==> src/rtl/bytebeat_voice_scheduler.sv <==
// Sample-rate sequencer: divides clk down to the audio tick, polls each enabled voice
// over valid/ready, and emits one selected or averaged 8-bit sample per tick.
module bytebeat_voice_scheduler #(
    parameter int NUM_VOICES = 8,
    parameter int DIV_WIDTH  = 9,
    parameter int TIMEOUT    = 15
) (
    input  logic                          clk,
    input  logic                          reset,
    input  logic [DIV_WIDTH-1:0]          divider,
    input  logic [NUM_VOICES-1:0]         voice_en,
    input  logic                          mix_mode,
    input  logic [$clog2(NUM_VOICES)-1:0] voice_sel,
    input  logic [8*NUM_VOICES-1:0]       voice_pcm,
    input  logic [NUM_VOICES-1:0]         voice_vld,
    output logic [NUM_VOICES-1:0]         voice_rdy,
    output logic [7:0]                    sample_out,
    output logic                          sample_vld,
    output logic                          tick,
    output logic                          timeout_err,
    output logic                          overrun_err,
    input  logic                          clear_err
);

    localparam int SEL_W  = $clog2(NUM_VOICES);
    localparam int ACC_W  = 8 + SEL_W;
    localparam int WAIT_W = $clog2(TIMEOUT + 1);

    typedef enum logic [1:0] {IDLE, POLL, EMIT} state_t;

    state_t              state;
    logic [DIV_WIDTH-1:0] div_cnt;
    logic [SEL_W-1:0]    idx;
    logic [WAIT_W-1:0]   wait_cnt;
    logic [ACC_W-1:0]    acc;
    logic [7:0]          hold [NUM_VOICES];

    logic                cur_en;
    logic                cur_vld;
    logic [7:0]          cur_pcm;
    logic                last_voice;
    logic                step_done;
    logic                step_timeout;
    logic [7:0]          contrib;
    logic [ACC_W-1:0]    acc_next;
    logic [7:0]          mix_val;
    logic [7:0]          sel_val;

    assign cur_en     = voice_en[idx];
    assign cur_vld    = voice_vld[idx];
    assign cur_pcm    = voice_pcm[{idx, 3'b000} +: 8];
    assign last_voice = (idx == SEL_W'(NUM_VOICES - 1));

    // NOTE: every signal driven here gets a default first, so no path can infer a latch.
    always_comb begin
        voice_rdy    = '0;
        step_done    = 1'b0;
        step_timeout = 1'b0;
        contrib      = '0;
        if (state == POLL) begin
            if (!cur_en) begin
                step_done = 1'b1;
            end else begin
                voice_rdy[idx] = 1'b1;
                if (cur_vld) begin
                    step_done = 1'b1;
                    contrib   = cur_pcm;
                end else if (wait_cnt == WAIT_W'(TIMEOUT - 1)) begin
                    // A silent voice still contributes the sample it last delivered.
                    step_done    = 1'b1;
                    step_timeout = 1'b1;
                    contrib      = hold[idx];
                end
            end
        end
    end

    assign acc_next = acc + ACC_W'(contrib);
    assign mix_val  = acc_next[ACC_W-1:SEL_W];
    // Selected voice as it stands after the current slot's transfer lands.
    assign sel_val  = (cur_en && cur_vld && voice_sel == idx) ? cur_pcm : hold[voice_sel];

    // NOTE: all state here uses non-blocking assignments so every register samples pre-edge values.
    always_ff @(posedge clk) begin
        if (reset) begin
            state       <= IDLE;
            div_cnt     <= '0;
            tick        <= 1'b0;
            idx         <= '0;
            wait_cnt    <= '0;
            acc         <= '0;
            sample_out  <= '0;
            sample_vld  <= 1'b0;
            timeout_err <= 1'b0;
            overrun_err <= 1'b0;
            // NOTE: the hold array is reset deliberately; a stale sample must never reach the mix.
            for (int i = 0; i < NUM_VOICES; i++) hold[i] <= '0;
        end else begin
            if (div_cnt >= divider) begin
                tick    <= 1'b1;
                div_cnt <= '0;
            end else begin
                tick    <= 1'b0;
                div_cnt <= div_cnt + DIV_WIDTH'(1);
            end

            sample_vld <= 1'b0;

            // Clear first so a same-cycle error event wins.
            if (clear_err) begin
                timeout_err <= 1'b0;
                overrun_err <= 1'b0;
            end
            if (tick && state != IDLE) overrun_err <= 1'b1;
            if (step_timeout) timeout_err <= 1'b1;

            case (state)
                IDLE: begin
                    if (tick) begin
                        state    <= POLL;
                        idx      <= '0;
                        acc      <= '0;
                        wait_cnt <= '0;
                    end
                end
                POLL: begin
                    if (step_done) begin
                        acc      <= acc_next;
                        wait_cnt <= '0;
                        idx      <= idx + SEL_W'(1);
                        if (cur_en && cur_vld) hold[idx] <= cur_pcm;
                        if (last_voice) begin
                            state      <= EMIT;
                            sample_vld <= 1'b1;
                            sample_out <= mix_mode ? mix_val : sel_val;
                        end
                    end else begin
                        wait_cnt <= wait_cnt + WAIT_W'(1);
                    end
                end
                EMIT:    state <= IDLE;
                default: state <= IDLE;
            endcase
        end
    end

endmodule

==> config.mk <==
export PLATFORM = asap7
export DESIGN_NAME = bytebeat_voice_scheduler
export DESIGN_NICKNAME = d
export VERILOG_FILES = /design/src/rtl/bytebeat_voice_scheduler.sv
export SDC_FILE = /design/constraint.sdc
export NUM_CORES = 1
export LEC_CHECK = 0
export BUFFER_PORTS_ARGS = -buffer_cell BUFx4_ASAP7_75t_R
export CORE_MARGIN = 1.5
export CORE_UTILIZATION = 61
export CORNER = TC
export CTS_CLUSTER_SIZE = 16
export DETAILED_ROUTE_END_ITERATION = 10
export PLACE_DENSITY = 0.92
export SLEW_MARGIN = 10
export SYNTH_ARGS = -nofsm -noshare
export SYNTH_HDL_FRONTEND = slang
export SYNTH_SLANG_ARGS = --single-unit
==> constraint.sdc <==
# times in ps, capacitances in fF
create_clock -name clk -period 840 [get_ports clk]
set_input_delay 168 -clock clk [delete_from_list [all_inputs] [get_ports clk]]
set_output_delay 168 -clock clk [all_outputs]
set_load 0.5 [all_outputs]
Yosys cells after proc, flatten, opt, wreduce, memory -nomap -nowiden. Memories as Yosys holds them, arrays and structs flattened. A register that Yosys moved wholly into a read port is not among the register bits. Index checks and enable logic that the tools add are counted.

Bitwise gates (word level): 2. Shift operators: 1. Add/sub/neg operators: 4. Muxes and demuxes: 51. Equal/unequal tests: 7. Reduce and logical (&&, ||, !) cells: 16. Order comparisons: 3.

Operators with widths (count): two-way mux 8 bit (9); variable part select 64 x 7 -> 8 bit (1); two-way mux 1 bit (23); two-way mux 11 bit (2); one-hot mux 11 bit (2 select lines) (1); two-way mux 3 bit (5); adder 11 x 8 -> 11 bit (1); adder 9 x 1 -> 9 bit, second input constant (1); greater-or-equal comparator 9 bit (1); AND reduction 3 bit (3); two-way mux 4 bit (2); one-hot mux 4 bit (2 select lines) (1); nonzero test 2 bit (4); OR reduction 8 bit (1); binary-select mux 1 bit (select 3 bit) (2); two-way mux 2 bit (3); inequality test 2 bit, second input constant (3); one-hot mux 3 bit (2 select lines) (1); adder 4 x 1 -> 4 bit, second input constant (1); == test 4 bit, second input constant (1); logical AND 1 bit (4); < comparator 3 x 4 -> 1 bit, second input constant (1); one-hot mux 2 bit (2 select lines) (1); adder 3 x 1 -> 3 bit, second input constant (1); 10 further kinds (11).

Register bits: 41. Memories kept: 1. RAM bits: 64. Word-level logic and storage cells: 95.

Memories: hold (words 8, bits a word 8, read ports 2, clocked after Yosys merged registers in 1, wr ports 8, line 36) `logic [7:0] hold [NUM_VOICES];`.

Depth between registers and ports, before layout. Gate-level depths: netlist of run 1.

Depth after elaboration: 11. Depth in mapped cells: 14. Mapped depth without buffers: 11.

Least setup slack after synthesis of run 1. OpenSTA, ideal clock, no wires.

Path kind: input to register. Start: input port voice_pcm[49]. End: register sample_out[6]. Slack: 287.3 ps. Data arrival time: 531.0 ps. Stages on the path: 11. Required time: 818.4 ps. Buffers on the path: 1. Path through: OR4x1 OA211x2 OA211x2 BUFx6f AND4x2 OR3x1 OA211x2 OA31x2 AO32x2 OR4x1 AOI21x1.

Longest elaborated chain between the ends: 6.

Ends and longest elaborated chain: start: declaration (line 14) `input logic [8*NUM_VOICES-1:0] voice_pcm,`; variable part select 64 x 7 -> 8 bit (line 51) `assign cur_pcm = voice_pcm[{idx, 3'b000} +: 8];`; two-way mux 8 bit (line 65) `if (cur_vld) begin`; two-way mux 8 bit (line 61) `if (!cur_en) begin`; two-way mux 8 bit (line 60) `if (state == POLL) begin`; adder 11 x 8 -> 11 bit (line 78) `assign acc_next = acc + ACC_W'(contrib);`; two-way mux 8 bit (line 135) `sample_out <= mix_mode ? mix_val : sel_val;`; end signal: assignment (line 135); end: declaration (line 17) `output logic [7:0] sample_out,`.

Every way passes these cells. A chain may end at the register's enable or synchronous reset.

Worst setup path after layout of run 1.
Start: register idx[1]. End: output port voice_rdy[0].

Longest elaborated chain between the ends: 6. Elaborated cells on any way between the ends: 9. Classes of those cells: order compare (2); mux (6); reduce/logical (1).

Ends and longest elaborated chain: start: declaration (line 33) `logic [SEL_W-1:0] idx;`; start signal: assignment (line 130) `idx <= idx + SEL_W'(1);`; < comparator 3 x 4 -> 1 bit (implied by the code) or greater-or-equal comparator 3 x 1 -> 1 bit (tied branches) (line 64) `voice_rdy[idx] = 1'b1;`; logical AND 1 bit (implied by the code) (line 64); two-way mux 1 bit (implied by the code) (line 64); demux 1 bit (select 3 bit) (line 64); two-way mux 8 bit * (line 61); two-way mux 8 bit * (line 60); end: declaration (line 16) `output logic [NUM_VOICES-1:0] voice_rdy,`.

Every way passes the cells marked *; elsewhere a longest branch is shown, timed or not. The select of a mux whose other input is x is not followed.

==> key figures, run 1 <==
Synth
  – Cells after Synth: 926
  – Distinct cells, synth: 43
  – Synth top area share: 28.8%
  – Syn avg cell area: 0.118 sq um
  – Post-Syn Area: 109 sq um
  – YS warnings: 1
  – Seq/Total Area, Yosys: 28.8%
  – Cell accounting for the most synthesized area: DFFHQNx1
  – Ys async rst share: 0%
  – Ys flop type: DFFHQNx1
  – FF+latch count, synth: 108
  – Top post-synthesis cells by area: DFFHQNx1, OA211x2, NAND2x1
  – Net Count, Synth: 1022

Worst hold path
  – Type of the tightest min-delay check: flip-flop to flip-flop

STA
  – Worst Tran Pin Value: 200 ps
  – Final worst-path cycle share: 78.3%
  – Max Clock Freq: 1520 MHz
  – Final hold violation count: 0
  – Setup violations, final: 0
  – Slew Limit Fails: 0
  – Unrepaired setup endpoints after global routing: no
  – Max_slew headroom: 37.6%
  – Final min period: 658 ps
  – Setup tns final: 0 ps
  – Setup Skew: 6.83 ps

Die
  – Die X: 16.4 microns
  – Core Rows: 49
  – Initial Util: 61.9%
  – Die Height: 16.4 microns
  – Core area: 176 sq um
  – IO Count: 116
  – Die Footprint: 268 sq um

Finish
  – Synthesis-to-finish area growth: 10.9%
  – Share of cells above drive strength 1: 39.6%
  – Final instance count without filler cells: 1090
  – Storage cell area: 31.5 sq um
  – Commonest non-fill, non-tap cell in the layout: BUFx4
  – Final Cell Area: 121 sq um
  – Fillers: 900
  – Nets: 1083
  – Commonest non-fill, non-tap cells in the layout: BUFx4, DFFHQNx1, INVx1
  – Multi-input gate area: 67.8 sq um
  – Antenna cells: 0

Power and ir drop
  – PwrDens: 2480 nW/um^2
  – Sw Share: 24.1%
  – Logic pwr share: 12.6%
  – Worst vdd rail ir drop: 1440 uV
  – Net switching power: 72.6 uW
  – Clk pwr share: 36.9%
  – Total power: 301 uW
  – Leak pwr: 122 nW
  – Int Power: 228 uW
  – Power share of the sequential group: 50.5%

Clock network
  – H-tree levels: 3
  – CTS max path bufs: 2
  – Number of clock sinks: 108
  – Worst-skew pair later-pin latency: 71 ps
  – Hold_buf cts: 0
  – Post-CTS sizing: 0
  – Num CTS Buffers: 9
  – CTS tree: done
  – Setup repair bufs after CTS: 0
  – Reg clk slew, reported paths: 36 ps
  – CTS root buf: BUFx4

Drt
  – Avg WL per Cell: 2.37 microns
  – DR vias/cell: 8.17
  – DRT Pass-1 Iters: 4
  – Routed via count: 8906
  – DRT iter0 DRCs: 290
  – DRC: 0
  – ANT nets after route: 0
  – Routed WL: 2.58 mm

Placement
  – Post-DP HPWL: 1.88 mm
  – Placed cells: 1074
  – IO buf count: 115
  – Gpl congestion: 0.577
  – Placement-stage cell area: 119 sq um

Global routing
  – Total GRT Usage: 11.5%
  – Gr ovfl total: 0
  – First-pass GRT wire length: 3.97 mm
  – Vias in the first global route: 7972
  – Largest net degree at the start of global routing: 54

Setup path
  – Critical Path End Type: output pin
  – Worst EP arrival: 490 ps
  – Setup CP Type: flip-flop to output pin
  – Required @ worst endpoint: 672 ps
  – CP Launch Type: flip-flop
  – Largest fanout on the critical path: 53

Run status
  – Outcome: complete, no violations

Run
  – Max-cap viol count: 0
==> cell families after synthesis <==
family                     synth area share [%]
and+or+nand+nor                            24.5
AOI/OAI and AO/OA                          33.3
buffers and inverters                      9.17
adders and majority gates                  1.20
DFF                                        28.8
xor gates and xnor gates                   2.95
==> cell type report <==
type	count	share of cell area, %
Sequential cell	108	26.0
Inverter	99	3.60
Clock inverter	3	0.277
Tap cell	98	2.36
Timing Repair Buffer	120	10.0
Multi-Input combinational cell	649	55.9
Clock buffer	13	1.82
==> sequential cells by signal, indices dropped and copies added, names as in the netlist, named ones only <==
signal and flops:
hold 64, acc 11, div_cnt 9, sample_out 8, wait_cnt 4, idx 3, state 2, overrun_err 1
sample_vld 1, tick 1, timeout_err 1
==> worst max-delay path, stage by stage, from the launching register on <==
cell      delay, ps
DFFHQNx1         81
INVx2            86
AO211x2          62
AO21x1           22
AND5x1           84
AND4x1           40
BUFx4            26
==> power by group through the flow <==
stage          clock (mW)  sequential, mW  combinational (mW)
2_1_floorplan           0           0.159              0.0244
3_3_place_gp            0           0.159              0.0374
3_5_place_dp            0           0.159              0.0377
4_1_cts             0.110           0.152              0.0377
5_1_grt             0.115           0.152              0.0392
6_report            0.111           0.152              0.0379
==> synthesized netlist by cell type, drive strengths merged, types with 30 or more instances <==
cell	n
OA211	72
OAI21	30
AND2	44
INV	99
OA21	65
AO21	72
NOR2	32
DFFHQN	108
OR3	61
NAND2	80
BUF	70
AND3	34
AO32	33
==> metal layers <==
metal,wire (microns),global-route usage (%),vias to the layer above
M7,0,0,-
M6,0,0,0
M5,63,2.15,2
M4,426,4.49,54
M3,1230,23.1,715
M2,864,26.0,4730
M1,-,-,3405
==> per-stage QoR <==
| step | hold slack [ps] | utilization [%] | setup WS [ps] |
|---|---|---|---|
| global placement | 61.1 | 67.2 | 237 |
| CTS | 62.2 | 68.7 | 197 |
| detailed placement | 62.7 | 67.2 | 233 |
| global route | 63.8 | 68.7 | 171 |
| floorplan | 56.7 | - | 287 |
| finish | 61.7 | 68.7 | 182 |
==> path summary, 6_finish.rpt <==
check                start       endpoint  slack (ps)  cells after the start
min          sample_out[2]  sample_out[2]          62                      2
min reg2reg  sample_out[2]  sample_out[2]          62                      2
max                 idx[1]   voice_rdy[0]         182                      6
max reg2reg         idx[1]  sample_out[6]         215                     11
Power figures use the tool's default switching activity.
==> run 2, diff against run 1 <==
- CORE_UTILIZATION: 61 -> 53
- PLACE_DENSITY: 0.92 -> 0.86
- clock period: 840 -> 560 ps (I/O delays scaled with it)
==> key figures, run 2 (synthesized netlist as in run 1, its figures left out) <==
STA
  – Max_slew headroom: 43.4%
  – Slew Limit Fails: 0
  – Final worst-path cycle share: 97.3%
  – Setup Skew: 6.66 ps
  – Final worst slack: 15.1 ps
  – Hold_ws: 61.1 ps
  – Setup violations, final: 0
  – Final min period: 545 ps
  – Final hold violation count: 0
  – Setup tns final: 0 ps
  – Unrepaired setup endpoints after global routing: no
  – Worst Tran Pin Value: 181 ps
  – Max Clock Freq: 1840 MHz

Clock network
  – Reg clk slew, reported paths: 33 ps
  – H-tree levels: 3
  – CTS max path bufs: 2
  – Number of clock sinks: 108
  – Post-CTS sizing: 0
  – Setup repair bufs after CTS: 0
  – Num CTS Buffers: 9
  – Worst-skew pair later-pin latency: 71 ps
  – CTS root buf: BUFx4
  – Hold_buf cts: 0
  – CTS tree: done

Setup path
  – Setup CP Type: flip-flop to flip-flop
  – CP Launch Type: flip-flop
  – Critical Path End Type: flip-flop
  – Worst EP arrival: 599 ps
  – Largest fanout on the critical path: 49
  – Required @ worst endpoint: 614 ps

Die
  – Die Footprint: 301 sq um
  – Core Rows: 52
  – Die Height: 17.4 microns
  – Core area: 201 sq um
  – Initial Util: 54.4%
  – IO Count: 116
  – Die X: 17.4 microns

Global routing
  – M4 GRT Util: 4.16%
  – Total GRT Usage: 10.4%
  – First-pass GRT wire length: 4.06 mm
  – Gr busiest metal: M2
  – Vias in the first global route: 8009
  – Largest net degree at the start of global routing: 50
  – Gr ovfl total: 0
  – M3 GRT Util: 20.0%
  – M2 usage: 24.3%

Drt
  – Routed WL: 2.65 mm
  – DR vias/cell: 7.99
  – Routed via count: 8944
  – DRC: 0
  – DRT iter0 DRCs: 311
  – DRT Pass-1 Iters: 4
  – Avg WL per Cell: 2.37 microns
  – ANT nets after route: 0

Worst hold path
  – Type of the tightest min-delay check: flip-flop to flip-flop

Finish
  – Multi-input gate area: 67.8 sq um
  – Max reg flops: 64
  – Storage cell area: 31.5 sq um
  – Fillers: 997
  – Commonest non-fill, non-tap cell in the layout: BUFx4
  – Antenna cells: 0
  – Final Util: 61.2%
  – Commonest non-fill, non-tap cells in the layout: BUFx4, DFFHQNx1, INVx1
  – Final instance count without filler cells: 1119
  – Final Cell Area: 123 sq um
  – Synthesis-to-finish area growth: 12.5%
  – Largest Register: hold
  – Biggest regs: hold x64, acc x11, div_cnt x9
  – Share of cells above drive strength 1: 41.0%
  – Nets: 1106

Run
  – Max-cap viol count: 0

Power and ir drop
  – Total power: 410 uW
  – Worst vdd rail ir drop: 1170 uV
  – PwrDens: 3340 nW/um^2
  – Leak pwr: 125 nW

Placement
  – IO buf count: 115
  – Post-DP HPWL: 1.97 mm
  – Placement-stage cell area: 121 sq um
  – Gpl congestion: 0.568
  – Dpl ws: 23.2 ps
  – Placed cells: 1103

Run status
  – Outcome: complete, no violations
run 2: cell count changes in the layout (fill, tap and decap cells not counted), sizes merged:
cell	change
BUF	+21
CKINVDC	+1
INV	+1
run 2: final cells by class:
type / instances / area share [%]
Multi-Input combinational cell: 649 / 55.1
Clock inverter: 5 / 0.617
Timing Repair Buffer: 143 / 11.7
Tap cell: 104 / 2.47
Sequential cell: 108 / 25.6
Clock buffer: 11 / 0.902
Inverter: 99 / 3.55
run 2: final timing paths:
| check | start | to | slack, ps | cells after the start |
|---|---|---|---|---|
| setup / recovery | idx[1] | sample_out[6] | 15 | 12 |
| hold / removal | acc[5] | acc[5] | 61 | 1 |
| setup reg to reg | idx[1] | sample_out[6] | 15 | 12 |
| hold reg to reg | acc[5] | acc[5] | 61 | 1 |
run 2: routing by layer:
metal  vias up  wire [microns]
M7           -               0
M6           0               0
M5           0              78
M4          74             446
M3         714            1220
M2        4705             901
M1        3451               -
run 2: where the power goes:
part           internal (mW)  switching, mW  leakage, nW
Clock                 0.0404         0.0836         1.97
Combinational         0.0331         0.0253         99.8
Sequential             0.227       0.000821         23.7
run 2: critical path, cell delays in order (launching register included):
cell and delay (ps):
DFFHQNx1 92, INVx2 27, BUFx6f 36, AO21x1 35, OAI22x1 21, OR3x1 40, AND3x1 44, AO22x1 41
XNOR2x2 50, AO31x2 27, AO32x2 47, OR4x1 42, AOI21x1 12
==> run 3, diff against run 2 <==
- CORE_MARGIN: 1.5 -> 2
- SKIP_CTS_REPAIR_TIMING: default -> 1
==> key figures, run 3 (synthesized netlist as in run 1, its figures left out) <==
Finish
  – Antenna cells: 0
  – Largest Register: hold
  – Nets: 1106
  – Synthesis-to-finish area growth: 13.1%
  – Share of cells above drive strength 1: 41.0%
  – Max reg flops: 64
  – Commonest non-fill, non-tap cells in the layout: BUFx4, DFFHQNx1, INVx1
  – Biggest regs: hold x64, acc x11, div_cnt x9
  – Final Util: 61.8%
  – Commonest non-fill, non-tap cell in the layout: BUFx4

Drt
  – Wire length on M2: 924 microns
  – Routed WL: 2.72 mm
  – DR vias/cell: 8.00
  – ANT nets after route: 0
  – Routed wl M3: 1.24 mm
  – DR WL M4: 458 microns
  – DRT iter0 DRCs: 201
  – DRT Pass-1 Iters: 4
  – Avg WL per Cell: 2.43 microns
  – Routed via count: 8956
  – Top sig layer: M5
  – DRC: 0

Global routing
  – Vias in the first global route: 8129
  – First-pass GRT wire length: 4.18 mm
  – Gr ovfl total: 0
  – Largest net degree at the start of global routing: 46
  – Total GRT Usage: 9.46%

Die
  – Initial Util: 54.6%
  – Core area: 200 sq um
  – Die Height: 18.4 microns
  – Core Rows: 52
  – IO Count: 116
  – Die X: 18.4 microns
  – Die Footprint: 337 sq um

Worst hold path
  – WHS Path Cells: 1
  – Worst hold path endpoint: acc[5]
  – Worst hold start: acc[5]
  – Type of the tightest min-delay check: flip-flop to flip-flop

Power and ir drop
  – Clk pwr share: 35.7%
  – Leak pwr: 127 nW
  – Int Power: 335 uW
  – Sw Share: 24.7%
  – Power share of the sequential group: 51.1%
  – Total power: 445 uW
  – Worst vdd rail ir drop: 1550 uV
  – PwrDens: 3600 nW/um^2
  – Logic pwr share: 13.2%
  – Net switching power: 110 uW

Clock network
  – Number of clock sinks: 108
  – Num CTS Buffers: 9
  – Worst-skew pair later-pin latency: 72 ps
  – CTS tree: done
  – CTS root buf: BUFx4
  – Reg clk slew, reported paths: 33 ps
  – H-tree levels: 3
  – CTS max path bufs: 2

STA
  – Final hold violation count: 0
  – Final worst-path cycle share: 95.7%
  – Setup Skew: 6.45 ps
  – Max_slew headroom: 43.8%
  – Worst Tran Pin Value: 180 ps
  – Unrepaired setup endpoints after global routing: no
  – Setup violations, final: 0
  – Setup tns final: 0 ps
  – Final min period: 536 ps
  – Final worst slack: 23.9 ps
  – Slew Limit Fails: 0
  – Max Clock Freq: 1870 MHz
  – Hold_ws: 62.4 ps

Run
  – Max-cap viol count: 0

Setup path
  – Setup CP Type: flip-flop to flip-flop
  – RR Endpoint: sample_out[6]
  – Critical Path End Type: flip-flop
  – Worst EP arrival: 591 ps
  – Critical R2R Launch: idx[1]
  – Required @ worst endpoint: 615 ps
  – R2R setup slack: 24 ps
  – CP Launch Type: flip-flop
  – Largest fanout on the critical path: 39
  – Register-to-Register Path Depth: 12

Run status
  – Outcome: complete, no violations

Placement
  – IO buf count: 115
  – Gpl congestion: 0.577
  – Post-DP HPWL: 2.04 mm
  – Dpl ws: 20.5 ps
==> run 3: changes by cell type in the layout (fill, tap and decap cells not counted) <==
cell / change
INVx3: -1
INVx6: -1
BUFx24: +2
BUFx4f: +1
BUFx2: -1
==> run 3: area by class of cell <==
cell class	instances	area, sq um
multi-input cells	649	67.8
repair buffers	143	14.4
well taps	104	3.03
inverters	99	4.36
clock inverters	3	0.569
clock buffers	13	2.03
fillers	1046	76.5
flip-flops and latches	108	31.5
==> run 3: worst max-delay path by stage <==
stage | depth (start not counted) | start | endpoint
2_1_floorplan | 11 | voice_pcm[49] | sample_out[6]
3_3_place_gp | 12 | voice_en[4] | sample_out[6]
3_5_place_dp | 12 | voice_en[4] | sample_out[6]
4_1_cts | 12 | idx[1] | sample_out[6]
5_1_grt | 12 | idx[1] | sample_out[6]
6_report | 12 | idx[1] | sample_out[6]
==> run 3: through the flow <==
stage          std cells  cell area (sq um)
2_1_floorplan        926                109
3_3_place_gp        1103                121
3_5_place_dp        1103                121
4_1_cts             1119                124
5_1_grt             1119                124
6_report            1119                124
==> run 3: metal layers <==
metal,global-route usage [%],vias up
M7,0,-
M2,21.0,4669
M5,2.49,0
M6,0,0
M3,18.1,752
M1,-,3451
M4,4.62,84
==> run 3: critical path, stage by stage, from the launching register on <==
cell,delay [ps]
DFFHQNx1,66
BUFx6f,40
NOR2x2,32
NAND2x2,29
OA22x2,29
AND4x1,55
AND3x1,47
AO22x1,40
XNOR2x2,50
AO31x2,27
AO32x2,46
OR4x1,43
AOI21x1,13
==> run 3: power by group through the flow <==
stage / combinational (mW) / sequential, mW / clock, mW
after CTS: 0.0583 / 0.228 / 0.158
after global placement: 0.0579 / 0.238 / 0
after floorplan: 0.0365 / 0.238 / 0
after detailed placement: 0.0582 / 0.238 / 0
after global routing: 0.0608 / 0.228 / 0.164
final: 0.0587 / 0.228 / 0.159
